**config.mk**
```make
export PLATFORM = asap7
export DESIGN_NAME = saturn_phase_ctrl
export DESIGN_NICKNAME = d
export VERILOG_FILES = /design/src/rtl/saturn_phase_ctrl.sv
export SDC_FILE = /design/constraint.sdc
export NUM_CORES = 1
export LEC_CHECK = 0
export BUFFER_PORTS_ARGS = -buffer_cell BUFx2_ASAP7_75t_R
export CORE_ASPECT_RATIO = 1.4
export CORE_MARGIN = 2.5
export CORE_UTILIZATION = 40
export CORNER = BC
export DETAILED_ROUTE_END_ITERATION = 8
export GPL_TIMING_DRIVEN = 0
export PLACE_DENSITY_LB_ADDON = 0.1
export SLEW_MARGIN = 20
export SYNTH_ARGS = -nofsm -noshare
export SYNTH_HDL_FRONTEND = slang
export SYNTH_SLANG_ARGS = --single-unit
```
**constraint.sdc**
```tcl
# times in ps, capacitances in fF
create_clock -name i_clk -period 280 [get_ports i_clk]
set_input_delay 42 -clock i_clk [delete_from_list [all_inputs] [get_ports i_clk]]
set_output_delay 42 -clock i_clk [all_outputs]
set_load 2 [all_outputs]
```
**src/rtl/saturn_phase_ctrl.sv**
```systemverilog
// saturn_phase_ctrl: four-phase sequencer for the Saturn core.
// Generates per-phase enables for the ALU, fetch unit and decoder. It also
// handles the post-reset start-up delay, halt/single-step debug control and
// cycle/stall accounting.
// Optional feature macro: SATURN_PHASE_CTR_EN (cycle and stall counters).
//
// state | meaning
// WAIT  | start-up delay after reset, dly_cnt counting down
// RUN   | free-running phase sequence, halt checked at each cycle boundary
// HALT  | debug halt, phase parked at 0, all enables low
// STEP  | one full instruction cycle while halted, then back to HALT
module saturn_phase_ctrl #(
  parameter int unsigned RESET_DLY = 4,
  parameter int unsigned CTR_W     = 32
) (
  input  logic             i_clk,
  input  logic             i_reset,
  input  logic             i_halt_req,
  input  logic             i_step,
  input  logic             i_alu_stall_dec,
  input  logic             i_ctr_clr,
  output logic [1:0]       o_phase,
  output logic             o_en_alu_dump,
  output logic             o_en_fetch,
  output logic             o_en_alu_prep,
  output logic             o_en_alu_calc,
  output logic             o_en_dec,
  output logic             o_en_alu_init,
  output logic             o_en_alu_save,
  output logic             o_halted,
  output logic [CTR_W-1:0] o_cycle_ctr,
  output logic [CTR_W-1:0] o_stall_ctr
);

  typedef enum logic [1:0] {
    ST_WAIT = 2'd0,
    ST_RUN  = 2'd1,
    ST_HALT = 2'd2,
    ST_STEP = 2'd3
  } state_t;

  state_t     st;
  logic [1:0] phase;
  logic [7:0] dly_cnt;
  logic       active;
  logic       last_phase;

  assign active     = (st == ST_RUN) || (st == ST_STEP);
  assign last_phase = (phase == 2'd3);

  // Sequencer: start-up delay, phase rotation and halt/step control.
  // A cycle, once started, always runs to its phase-3 edge.
  always_ff @(posedge i_clk or posedge i_reset) begin
    if (i_reset) begin
      st      <= ST_WAIT;
      phase   <= 2'd0;
      dly_cnt <= 8'(RESET_DLY);
    end else begin
      case (st)
        ST_WAIT: begin
          if (dly_cnt == 8'd0) st <= ST_RUN;
          else                 dly_cnt <= dly_cnt - 8'd1;
        end
        ST_RUN: begin
          phase <= phase + 2'd1;
          if (last_phase && i_halt_req) st <= ST_HALT;
        end
        ST_STEP: begin
          phase <= phase + 2'd1;
          if (last_phase) st <= ST_HALT;
        end
        ST_HALT: begin
          phase <= 2'd0;
          if (!i_halt_req) st <= ST_RUN;
          else if (i_step) st <= ST_STEP;
        end
        default: st <= ST_WAIT;
      endcase
    end
  end

  // Enables decode straight from the registered state so reset drops them at once.
  // Fetch and decode additionally respect the ALU stall.
  assign o_phase       = phase;
  assign o_en_alu_dump = active && (phase == 2'd0);
  assign o_en_alu_prep = active && (phase == 2'd1);
  assign o_en_fetch    = active && (phase == 2'd1) && !i_alu_stall_dec;
  assign o_en_alu_calc = active && (phase == 2'd2);
  assign o_en_dec      = active && (phase == 2'd2) && !i_alu_stall_dec;
  assign o_en_alu_init = active && last_phase;
  assign o_en_alu_save = active && last_phase;
  assign o_halted      = (st == ST_HALT);

`ifdef SATURN_PHASE_CTR_EN
  logic [CTR_W-1:0] cycle_ctr;
  logic [CTR_W-1:0] stall_ctr;

  // Accounting at each completed active cycle; clear wins over increment.
  always_ff @(posedge i_clk or posedge i_reset) begin
    if (i_reset) begin
      cycle_ctr <= '0;
      stall_ctr <= '0;
    end else if (i_ctr_clr) begin
      cycle_ctr <= '0;
      stall_ctr <= '0;
    end else if (active && last_phase) begin
      cycle_ctr <= cycle_ctr + CTR_W'(1);
      if (i_alu_stall_dec) stall_ctr <= stall_ctr + CTR_W'(1);
    end
  end

  assign o_cycle_ctr = cycle_ctr;
  assign o_stall_ctr = stall_ctr;
`else
  logic unused_ctr_clr;

  assign unused_ctr_clr = i_ctr_clr;
  assign o_cycle_ctr    = '0;
  assign o_stall_ctr    = '0;
`endif

endmodule

```
==> results of run 1 <==
==> worst max-delay path by stage <==
stage,start,endpoint,slack [ps],cells past startpoint
after floorplan,st[0],o_en_dec,122,5
after global placement,st[0],o_en_dec,107,6
after detailed placement,st[0],o_en_dec,106,6
after CTS,st[0],o_en_dec,72,6
after global routing,st[0],o_en_dec,65,6
final,st[0],o_en_dec,73,6
==> kinds of logic after synthesis <==
group	count (synthesis)	share of synthesized area
AOI/OAI and AO/OA	8	0.06432
xor gates and xnor gates	6	0.07035
buffers and inverters	79	0.3789
DFF	12	0.3136
other	2	0.006030
and+or+nand+nor	26	0.1668
==> power by group through the flow <==
| stage | Clock (mW) | Combinational, mW | Sequential [mW] |
|---|---|---|---|
| global route | 0.0365 | 0.186 | 0.0746 |
| floorplan | 0 | 0.140 | 0.0740 |
| detailed placement | 0 | 0.175 | 0.0752 |
| global placement | 0 | 0.174 | 0.0749 |
| CTS | 0.0344 | 0.175 | 0.0739 |
| finish | 0.0342 | 0.175 | 0.0738 |
==> synthesized netlist by cell type, types with 2 or more instances <==
cell type / instances / area [um2]
AND2x2: 4 / 0.3499
AO21x1: 2 / 0.1750
AND3x1: 7 / 0.6124
BUFx2: 66 / 4.811
OR3x1: 4 / 0.3499
INVx1: 11 / 0.4811
XNOR2x1: 4 / 0.6998
AOI21x1: 2 / 0.2333
DFFASRHQNx1: 12 / 4.549
NOR2x1: 2 / 0.1750
OAI22x1: 2 / 0.2916
AND4x1: 3 / 0.3062
NAND2x1: 2 / 0.1750
==> final cells by class <==
type	instances	area (um2)	area share
buffer	67	4.957	0.2425
multi-input combinational	40	4.374	0.2140
inverter	12	0.5395	0.02639
tap	50	1.458	0.07133
clock buffer	3	0.2187	0.01070
tie	76	3.324	0.1626
sequential	12	4.549	0.2225
timing repair buffer	14	1.021	0.04993
==> stage by stage <==
stage                     cell area, um2  utilization
after floorplan                    17.74            -
after CTS                          20.44       0.6030
final                              20.44       0.6030
after global routing               20.44       0.6030
after detailed placement           20.22       0.5966
after global placement             20.22       0.5966
==> sequential cells by signal (all words and copies together), names as in the netlist <==
name	flops
dly_cnt	8
st	2
o_phase	2
==> metal layers <==
metal | up-vias | global-route usage | share of wire
M1 | 448 | - | -
M2 | 454 | 0.05013 | 0.24
M3 | 89 | 0.06534 | 0.41
M4 | 42 | 0.05368 | 0.24
M5 | 0 | 0.02275 | 0.10
M6 | 0 | 0 | 0
M7 | - | 0 | 0
==> cells in the final DEF (no fill, tap or decap), types with 3 or more instances in the layout <==
cell type,count
BUFx2,83
TIELOx1,64
DFFASRHQNx1,12
TIEHIx1,12
INVx1,11
AND3x1,7
XNOR2x1,4
AND2x2,4
OR3x1,4
AND4x1,3
==> worst max-delay path: cells and delay by family, from the launching register on <==
family        cells  cell delay [ps]
buf+inv           4               56
flops             1               43
simple gates      2               35
==> impl_metrics.py, run 1 <==
metrics = {
    "timing": {
        "worst_pin_slew_ps": 74.84,
        "relSlewSlack": 0.7661,
        "setup_slack_ps": 72.77,
        "slew_violations": 0,
        "fin_crit_sh": 0.7401,
        "fin_setup_tns_ps": 0,
        "rsz0062_at_grt": "no",
        "max_freq_ghz": 4.826,
        "hold_viol": 0,
        "min_period_ps": 207.2,
        "hold-worst-slack_ps": 24.33,
        "setup_viol": 0,
        "fin_worst_skew_ps": 1.826,
    },
    "placed_design": {
        "dp.cells": 271,
        "gp_congestion": 0.4976,
        "io_buffers": 14,
        "dpl.hpwl_um": 368.8,
        "place_ws_ps": 106.4,
    },
    "die": {
        "core-area_um2": 33.90,
        "start_util": 0.4280,
        "die_h_um": 12.13,
        "ios": 80,
        "fp-row-count": 25,
        "die_width_um": 10.09,
        "dieArea_um2": 122.3,
    },
    "final_layout": {
        "nNetsFinal": 232,
        "final_layout_size_suffix_gt1_frac": 0.4241,
        "area_growth_pct": 40.91,
        "nFillCells": 200,
        "antenna_cells_inserted": 0,
        "stdcell_count": 274,
    },
    "clock_network": {
        "post-cts-setup-buffer-count": 0,
        "clkLatencyLatePin_ps": 30,
        "cts_resized": 0,
        "cts_tree": "built",
        "htreeDepth": 1,
        "postCtsHoldBufs": 0,
        "cts.sinks": 12,
        "cts_buffer_depth": 2,
        "clkSlewWorstSetupHoldPaths_ps": 15,
        "ctsRootBufferMaster": "BUFx2",
        "cts_buffers": 3,
    },
    "critical_path": {
        "crit_required_ps": 238,
        "cp-end-kind": "output port",
        "crit_top_cell": "INVx1",
        "cp_max_fo": 10,
        "critPathKind": "reg2out",
        "cp.arrival_ps": 165,
        "crit_path_start_kind": "flop",
        "slowest_delay_ps": 43,
        "cpMaxStageDelayCell": "DFFASRHQNx1",
        "rrSetupSlack_ps": 118,
        "path_cells": "BUFx6f, INVx1, NAND2x1, OR3x1, INVx1, BUFx2",
        "r2r-start": "st[1]",
        "reg2reg_depth": 4,
        "reg2reg_to": "dly_cnt[5]",
    },
    "global_route": {
        "grt_usage": 0.03796,
        "grt-ovfl-total": 0,
        "grt_pass1_vias": 1038,
        "grt_pass1_wl_um": 572,
        "grt_start_max_net_pins": 13,
    },
    "power": {
        "sw_frac_of_total": 0.4449,
        "p_leak_nw": 10.57,
        "powerDensity_nw_per_um2": 13850,
        "power.share.combinational": 0.618,
        "p_int_mw": 0.1572,
        "ir_worst_vdd_mv": 6.157,
        "p_clk_frac": 0.121,
        "p_seq_frac": 0.261,
        "total_power_mw": 0.2831,
        "p_sw_mw": 0.1260,
    },
    "logic_synthesis": {
        "syn_avg_cell_area_um2": 0.1091,
        "async_reset_ff_frac": 1.000,
        "synth_cell_types": 25,
        "syn_area_um2": 14.51,
        "synth_seq_cells": 12,
        "ys_warn_count": 1,
        "ys_seq_area_frac": 0.3136,
        "syn_inst": 133,
        "synth_flop_cell": "DFFASRHQNx1",
    },
    "run_status": {
        "status": "finished clean",
    },
    "hold_path": {
        "worstHoldStart": "i_halt_req",
        "min_to": "st[1]",
        "hold_path_class": "in2reg",
        "hold_depth": 3,
    },
    "detailed_routing": {
        "wl_um": 390,
        "ant_nets": 0,
        "wl_per_cell_um": 1.423,
        "m2_length_um": 95,
        "dr.pass1.iters": 2,
        "drc": 0,
        "vias_per_cell": 3.770,
        "wl_m3_um": 160,
        "wl_m4_um": 94,
        "via_count": 1033,
        "drt_iter0_markers": 15,
    },
    "run": {
        "drv_cap": 0,
    },
}
No activity file was read; power rests on OpenSTA's default activity.
==> run 2, diff against run 1 <==
--- a/config.mk
+++ b/config.mk
@@ -8,7 +8,7 @@
 export BUFFER_PORTS_ARGS = -buffer_cell BUFx2_ASAP7_75t_R
 export CORE_ASPECT_RATIO = 1.4
 export CORE_MARGIN = 2.5
-export CORE_UTILIZATION = 40
+export CORE_UTILIZATION = 39
 export CORNER = BC
 export DETAILED_ROUTE_END_ITERATION = 8
 export GPL_TIMING_DRIVEN = 0
==> constraint.sdc (replaced) <==
# times in ps, capacitances in fF
create_clock -name i_clk -period 180 [get_ports i_clk]
set_input_delay 27 -clock i_clk [delete_from_list [all_inputs] [get_ports i_clk]]
set_output_delay 27 -clock i_clk [all_outputs]
set_load 2 [all_outputs]
==> impl_metrics.py, run 2 (synthesis gave the netlist of run 1 again) <==
metrics = {
    "power": {
        "ir_worst_vdd_mv": 10.34,
        "p_int_mw": 0.3171,
        "powerDensity_nw_per_um2": 24970,
        "power.share.combinational": 0.648,
        "p_sw_mw": 0.2182,
        "p_seq_frac": 0.202,
        "p_leak_nw": 11.56,
        "sw_frac_of_total": 0.4076,
        "p_clk_frac": 0.150,
    },
    "timing": {
        "relSlewSlack": 0.7647,
        "hold_viol": 0,
        "max_freq_ghz": 5.691,
        "hold-worst-slack_ps": 8.997,
        "fin_crit_sh": 0.9763,
        "slew_violations": 0,
        "fin_worst_skew_ps": 2.109,
        "setup_viol": 0,
        "min_period_ps": 175.7,
        "worst_pin_slew_ps": 75.29,
    },
    "global_route": {
        "grt-ovfl-total": 0,
        "grt_pass1_vias": 1103,
        "grt_usage": 0.03999,
        "grt_pass1_wl_um": 595,
        "grt_start_max_net_pins": 13,
    },
    "final_layout": {
        "fin_util": 0.6255,
        "final_common_cell": "BUFx2",
        "nFillCells": 206,
        "regMostFlops": "dly_cnt",
        "antenna_cells_inserted": 0,
        "final_area_um2": 21.43,
        "final_layout_size_suffix_gt1_frac": 0.4478,
        "mostFrequentLayoutCells": "80 x BUFx2, 64 x TIELOx1, 12 x DFFASRHQNx1, 12 x TIEHIx1, 10 x INVx1",
        "area_growth_pct": 47.74,
        "nNetsFinal": 237,
        "stdcell_count": 280,
        "largest_reg_flops": 8,
    },
    "clock_network": {
        "cts_buffer_depth": 2,
        "clkLatencyLatePin_ps": 30,
        "cts.sinks": 12,
        "ctsRootBufferMaster": "BUFx2",
        "cts_buffers": 3,
        "htreeDepth": 1,
        "postCtsHoldBufs": 0,
        "clkSlewWorstSetupHoldPaths_ps": 16,
        "cts_tree": "built",
    },
    "detailed_routing": {
        "drc": 0,
        "wl_per_cell_um": 1.479,
        "m2_length_um": 86,
        "wl_m3_um": 191,
        "dr.pass1.iters": 2,
        "wl_um": 414,
        "via_count": 1143,
        "ant_nets": 0,
        "wl_m4_um": 86,
        "vias_per_cell": 4.082,
        "drt_iter0_markers": 17,
    },
    "placed_design": {
        "dpl.hpwl_um": 377,
        "gp_congestion": 0.4911,
        "dp.cells": 271,
        "dpl_cell_area_um2": 20.22,
        "io_buffers": 14,
    },
    "critical_path": {
        "cp_max_fo": 5,
        "rrSetupSlack_ps": 9,
        "critPathKind": "reg2out",
        "r2r-start": "st[0]",
        "cp-end-kind": "output port",
        "reg2reg_to": "dly_cnt[5]",
        "cp.arrival_ps": 149,
        "crit_path_start_kind": "flop",
        "crit_required_ps": 153,
        "reg2reg_depth": 6,
    },
    "die": {
        "dieArea_um2": 124.0,
        "die_h_um": 12.22,
        "ios": 80,
        "core-area_um2": 34.26,
        "die_width_um": 10.15,
        "start_util": 0.4234,
        "fp-row-count": 25,
    },
    "hold_path": {
        "worstHoldStart": "i_halt_req",
        "hold_depth": 3,
        "hold_path_class": "in2reg",
        "min_to": "st[1]",
    },
    "run_status": {
        "status": "finished clean",
    },
    "run": {
        "drv_cap": 0,
    },
}
==> run 2: per-stage QoR <==
step / total power, mW / setup WS (ps) / TNS, ps
6_report: 0.5353 / 4.271 / 0
5_1_grt: 0.5583 / -0.9206 / -0.9206
4_1_cts: 0.4857 / -0.006162 / -0.006162
3_5_place_dp: 0.3898 / 20.83 / 0
3_3_place_gp: 0.3874 / 21.84 / 0
2_1_floorplan: 0.3327 / 27.06 / 0
==> run 2: worst max-delay path: stages (launching register included) <==
cell and delay, ps:
DFFASRHQNx1 43, BUFx6f 17, INVx4 8, NAND2x2 8, OR3x1 21, INVx1 6, BUFx2 15
==> run 2: how the worst max path moves through the flow <==
stage / from / endpoint / slack (ps) / cells past startpoint
floorplan: dly_cnt[3] / dly_cnt[6] / 27 / 4
global placement: st[0] / o_en_dec / 22 / 6
detailed placement: dly_cnt[3] / dly_cnt[6] / 21 / 4
CTS: st[0] / o_en_dec / -0.006 / 6
global route: st[0] / o_en_dec / -0.9 / 6
finish: st[0] / o_en_dec / 4 / 6
==> run 2: layer usage <==
metal	up-vias	track usage	part of all wire
M1	461	-	-
M7	-	0	0
M2	531	0.04670	0.21
M5	0	0.02777	0.12
M6	0	0	0
M3	100	0.07770	0.46
M4	51	0.04743	0.21
==> run 2: power by group through the flow <==
| stage | Combinational, mW | Sequential [mW] | Clock, mW |
|---|---|---|---|
| 3_3_place_gp | 0.271 | 0.116 | 0 |
| 6_report | 0.347 | 0.108 | 0.0805 |
| 5_1_grt | 0.364 | 0.109 | 0.0845 |
| 2_1_floorplan | 0.218 | 0.115 | 0 |
| 3_5_place_dp | 0.273 | 0.117 | 0 |
| 4_1_cts | 0.292 | 0.111 | 0.0824 |
==> run 2: cell type report <==
class	count	area, um2	share of cell area
Clock buffer	4	0.3937	0.01837
Tap cell	50	1.458	0.06803
Tie cell	76	3.324	0.1551
Sequential cell	12	4.549	0.2122
Multi-Input combinational cell	40	4.432	0.2068
Buffer	66	4.957	0.2313
Inverter	12	0.5832	0.02721
Timing Repair Buffer	20	1.735	0.08095
==> run 2: what timing repair did <==
action,in CTS,in global routing
setup buffers,2,4
gates cloned,0,0
endpoints found under the setup margin,3,3
endpoints found under the hold margin,0,0
gates resized for setup,2,6
pin swaps,0,1
==> run 3, diff against run 2 <==
--- a/config.mk
+++ b/config.mk
@@ -6,7 +6,6 @@
 export NUM_CORES = 1
 export LEC_CHECK = 0
 export BUFFER_PORTS_ARGS = -buffer_cell BUFx2_ASAP7_75t_R
-export CORE_ASPECT_RATIO = 1.4
 export CORE_MARGIN = 2.5
 export CORE_UTILIZATION = 39
 export CORNER = BC
==> impl_metrics.py, run 3 (synthesis gave the netlist of run 1 again) <==
metrics = {
    "detailed_routing": {
        "via_count": 1102,
        "wl_per_cell_um": 1.419,
        "wl_m4_um": 67,
        "wl_m3_um": 167,
        "vias_per_cell": 4.081,
        "ant_nets": 0,
        "m2_length_um": 96,
        "dr.pass1.iters": 2,
        "wl_um": 383,
        "drt_iter0_markers": 10,
        "drc": 0,
    },
    "die": {
        "fp-row-count": 21,
        "core-area_um2": 34.29,
        "start_util": 0.4230,
        "die_width_um": 11.10,
        "dieArea_um2": 123.2,
        "ios": 80,
        "die_h_um": 11.10,
    },
    "clock_network": {
        "clkSlewWorstSetupHoldPaths_ps": 15,
        "htreeDepth": 1,
        "cts_buffers": 3,
        "cts_tree": "built",
        "clkLatencyLatePin_ps": 29,
        "cts.sinks": 12,
        "ctsRootBufferMaster": "BUFx2",
        "postCtsHoldBufs": 0,
        "cts_buffer_depth": 2,
    },
    "timing": {
        "rsz0062_at_grt": "yes",
        "slew_violations": 0,
        "setup_slack_ps": 4.185,
        "max_freq_ghz": 5.688,
        "fin_worst_skew_ps": 1.634,
        "fin_crit_sh": 0.9767,
        "min_period_ps": 175.8,
        "setup_viol": 0,
        "hold_viol": 0,
        "hold-worst-slack_ps": 10.12,
        "relSlewSlack": 0.7651,
        "worst_pin_slew_ps": 75.18,
    },
    "critical_path": {
        "crit_path_start_kind": "flop",
        "cp_num_buf_inv": 4,
        "path_delay_family": "buffers and inverters",
        "cp_max_fo": 4,
        "path_cells": "BUFx6f, BUFx4f, OR4x1, INVx1, BUFx3",
        "cpMaxStageDelayCell": "DFFASRHQNx1",
        "crit_required_ps": 153,
        "cp-end-kind": "output port",
        "cp.arrival_ps": 149,
        "rrSetupSlack_ps": 15,
        "slowest_delay_ps": 43,
        "critPathKind": "reg2out",
    },
    "final_layout": {
        "antenna_cells_inserted": 0,
        "mostFrequentLayoutCells": "79 x BUFx2, 64 x TIELOx1, 12 x DFFASRHQNx1, 12 x TIEHIx1, 10 x INVx1",
        "regMostFlops": "dly_cnt",
        "largest_reg_flops": 8,
        "final_common_cell": "BUFx2",
        "area_growth_pct": 42.92,
        "nNetsFinal": 236,
        "final_layout_size_suffix_gt1_frac": 0.4430,
    },
    "power": {
        "p_leak_nw": 11.08,
        "p_sw_mw": 0.2062,
        "p_int_mw": 0.2725,
        "p_clk_frac": 0.109,
        "power.share.combinational": 0.659,
        "total_power_mw": 0.4787,
        "sw_frac_of_total": 0.4307,
        "ir_worst_vdd_mv": 5.548,
        "p_seq_frac": 0.232,
        "powerDensity_nw_per_um2": 23090,
    },
    "global_route": {
        "grt_start_max_net_pins": 13,
        "grt-ovfl-total": 0,
        "grt_pass1_vias": 1015,
        "grt_usage": 0.03794,
        "grt_pass1_wl_um": 575,
    },
    "placed_design": {
        "place_ws_ps": 20.97,
        "gp_congestion": 0.4943,
        "io_buffers": 14,
        "dpl.hpwl_um": 357.3,
    },
    "run": {
        "drv_cap": 0,
    },
    "hold_path": {
        "hold_path_class": "in2reg",
    },
    "run_status": {
        "status": "finished clean",
    },
}
-- run 3: cell types whose count changed in the layout (fill, tap and decap cells not counted), sizes merged --
cell	delta
BUF	-2
-- run 3: final timing paths --
check,from,endpoint,cells after the start
worst max-delay path,st[0],o_en_fetch,5
worst min-delay path,i_halt_req,st[1],3
min in group asynchronous,i_reset,st[0],2
max in group asynchronous,i_reset,dly_cnt[2],2
worst min register to register,dly_cnt[5],dly_cnt[5],1
worst max register to register,st[0],dly_cnt[5],6
-- run 3: final cells by class --
| cell class | instances | area (um2) |
|---|---|---|
| flip-flops and latches | 12 | 4.549 |
| clock buffers | 3 | 0.2187 |
| plain buffers | 66 | 4.899 |
| repair buffers | 19 | 1.516 |
| multi-input cells | 40 | 4.432 |
| well taps | 42 | 1.225 |
| tie cells | 76 | 3.324 |
| inverters | 12 | 0.5686 |
| fillers | 211 | 13.56 |
-- run 3: stage by stage --
stage / instances / area [um2] / TNS (ps) / util
after floorplan: 207 / 17.74 / 0 / -
after global placement: 263 / 19.99 / 0 / 0.5829
after detailed placement: 263 / 19.99 / 0 / 0.5829
after CTS: 271 / 20.66 / 0 / 0.6025
after global routing: 270 / 20.73 / -3.312 / 0.6046
final: 270 / 20.73 / 0 / 0.6046
-- run 3: power groups by stage --
stage	logic (mW)	clock network [mW]	registers, mW
2_1_floorplan	0.218	0	0.115
3_3_place_gp	0.271	0	0.116
3_5_place_dp	0.272	0	0.117
4_1_cts	0.306	0.0537	0.111
5_1_grt	0.333	0.0563	0.113
6_report	0.315	0.0522	0.111
-- run 3: repair_timing --
action | CTS | global route
pin swaps | 0 | 1
endpoints found under the hold margin | 0 | 0
resized for setup | 1 | 6
endpoints found under the setup margin | 2 | 3
setup buffers | 5 | 0
-- run 3: tightest hold or removal path: stages --
cell and delay [ps]:
BUFx2 11, INVx1 7, OAI22x1 6
-- run 3: per-layer routing --
metal  part of all wire  vias up  global-route usage
M1                    -      458                   -
M2                 0.25      489             0.05535
M3                 0.44      105             0.07047
M4                 0.17       50             0.03658
M5                 0.14        0             0.02733
M6                    0        0                   0
M7                    0        -                   0
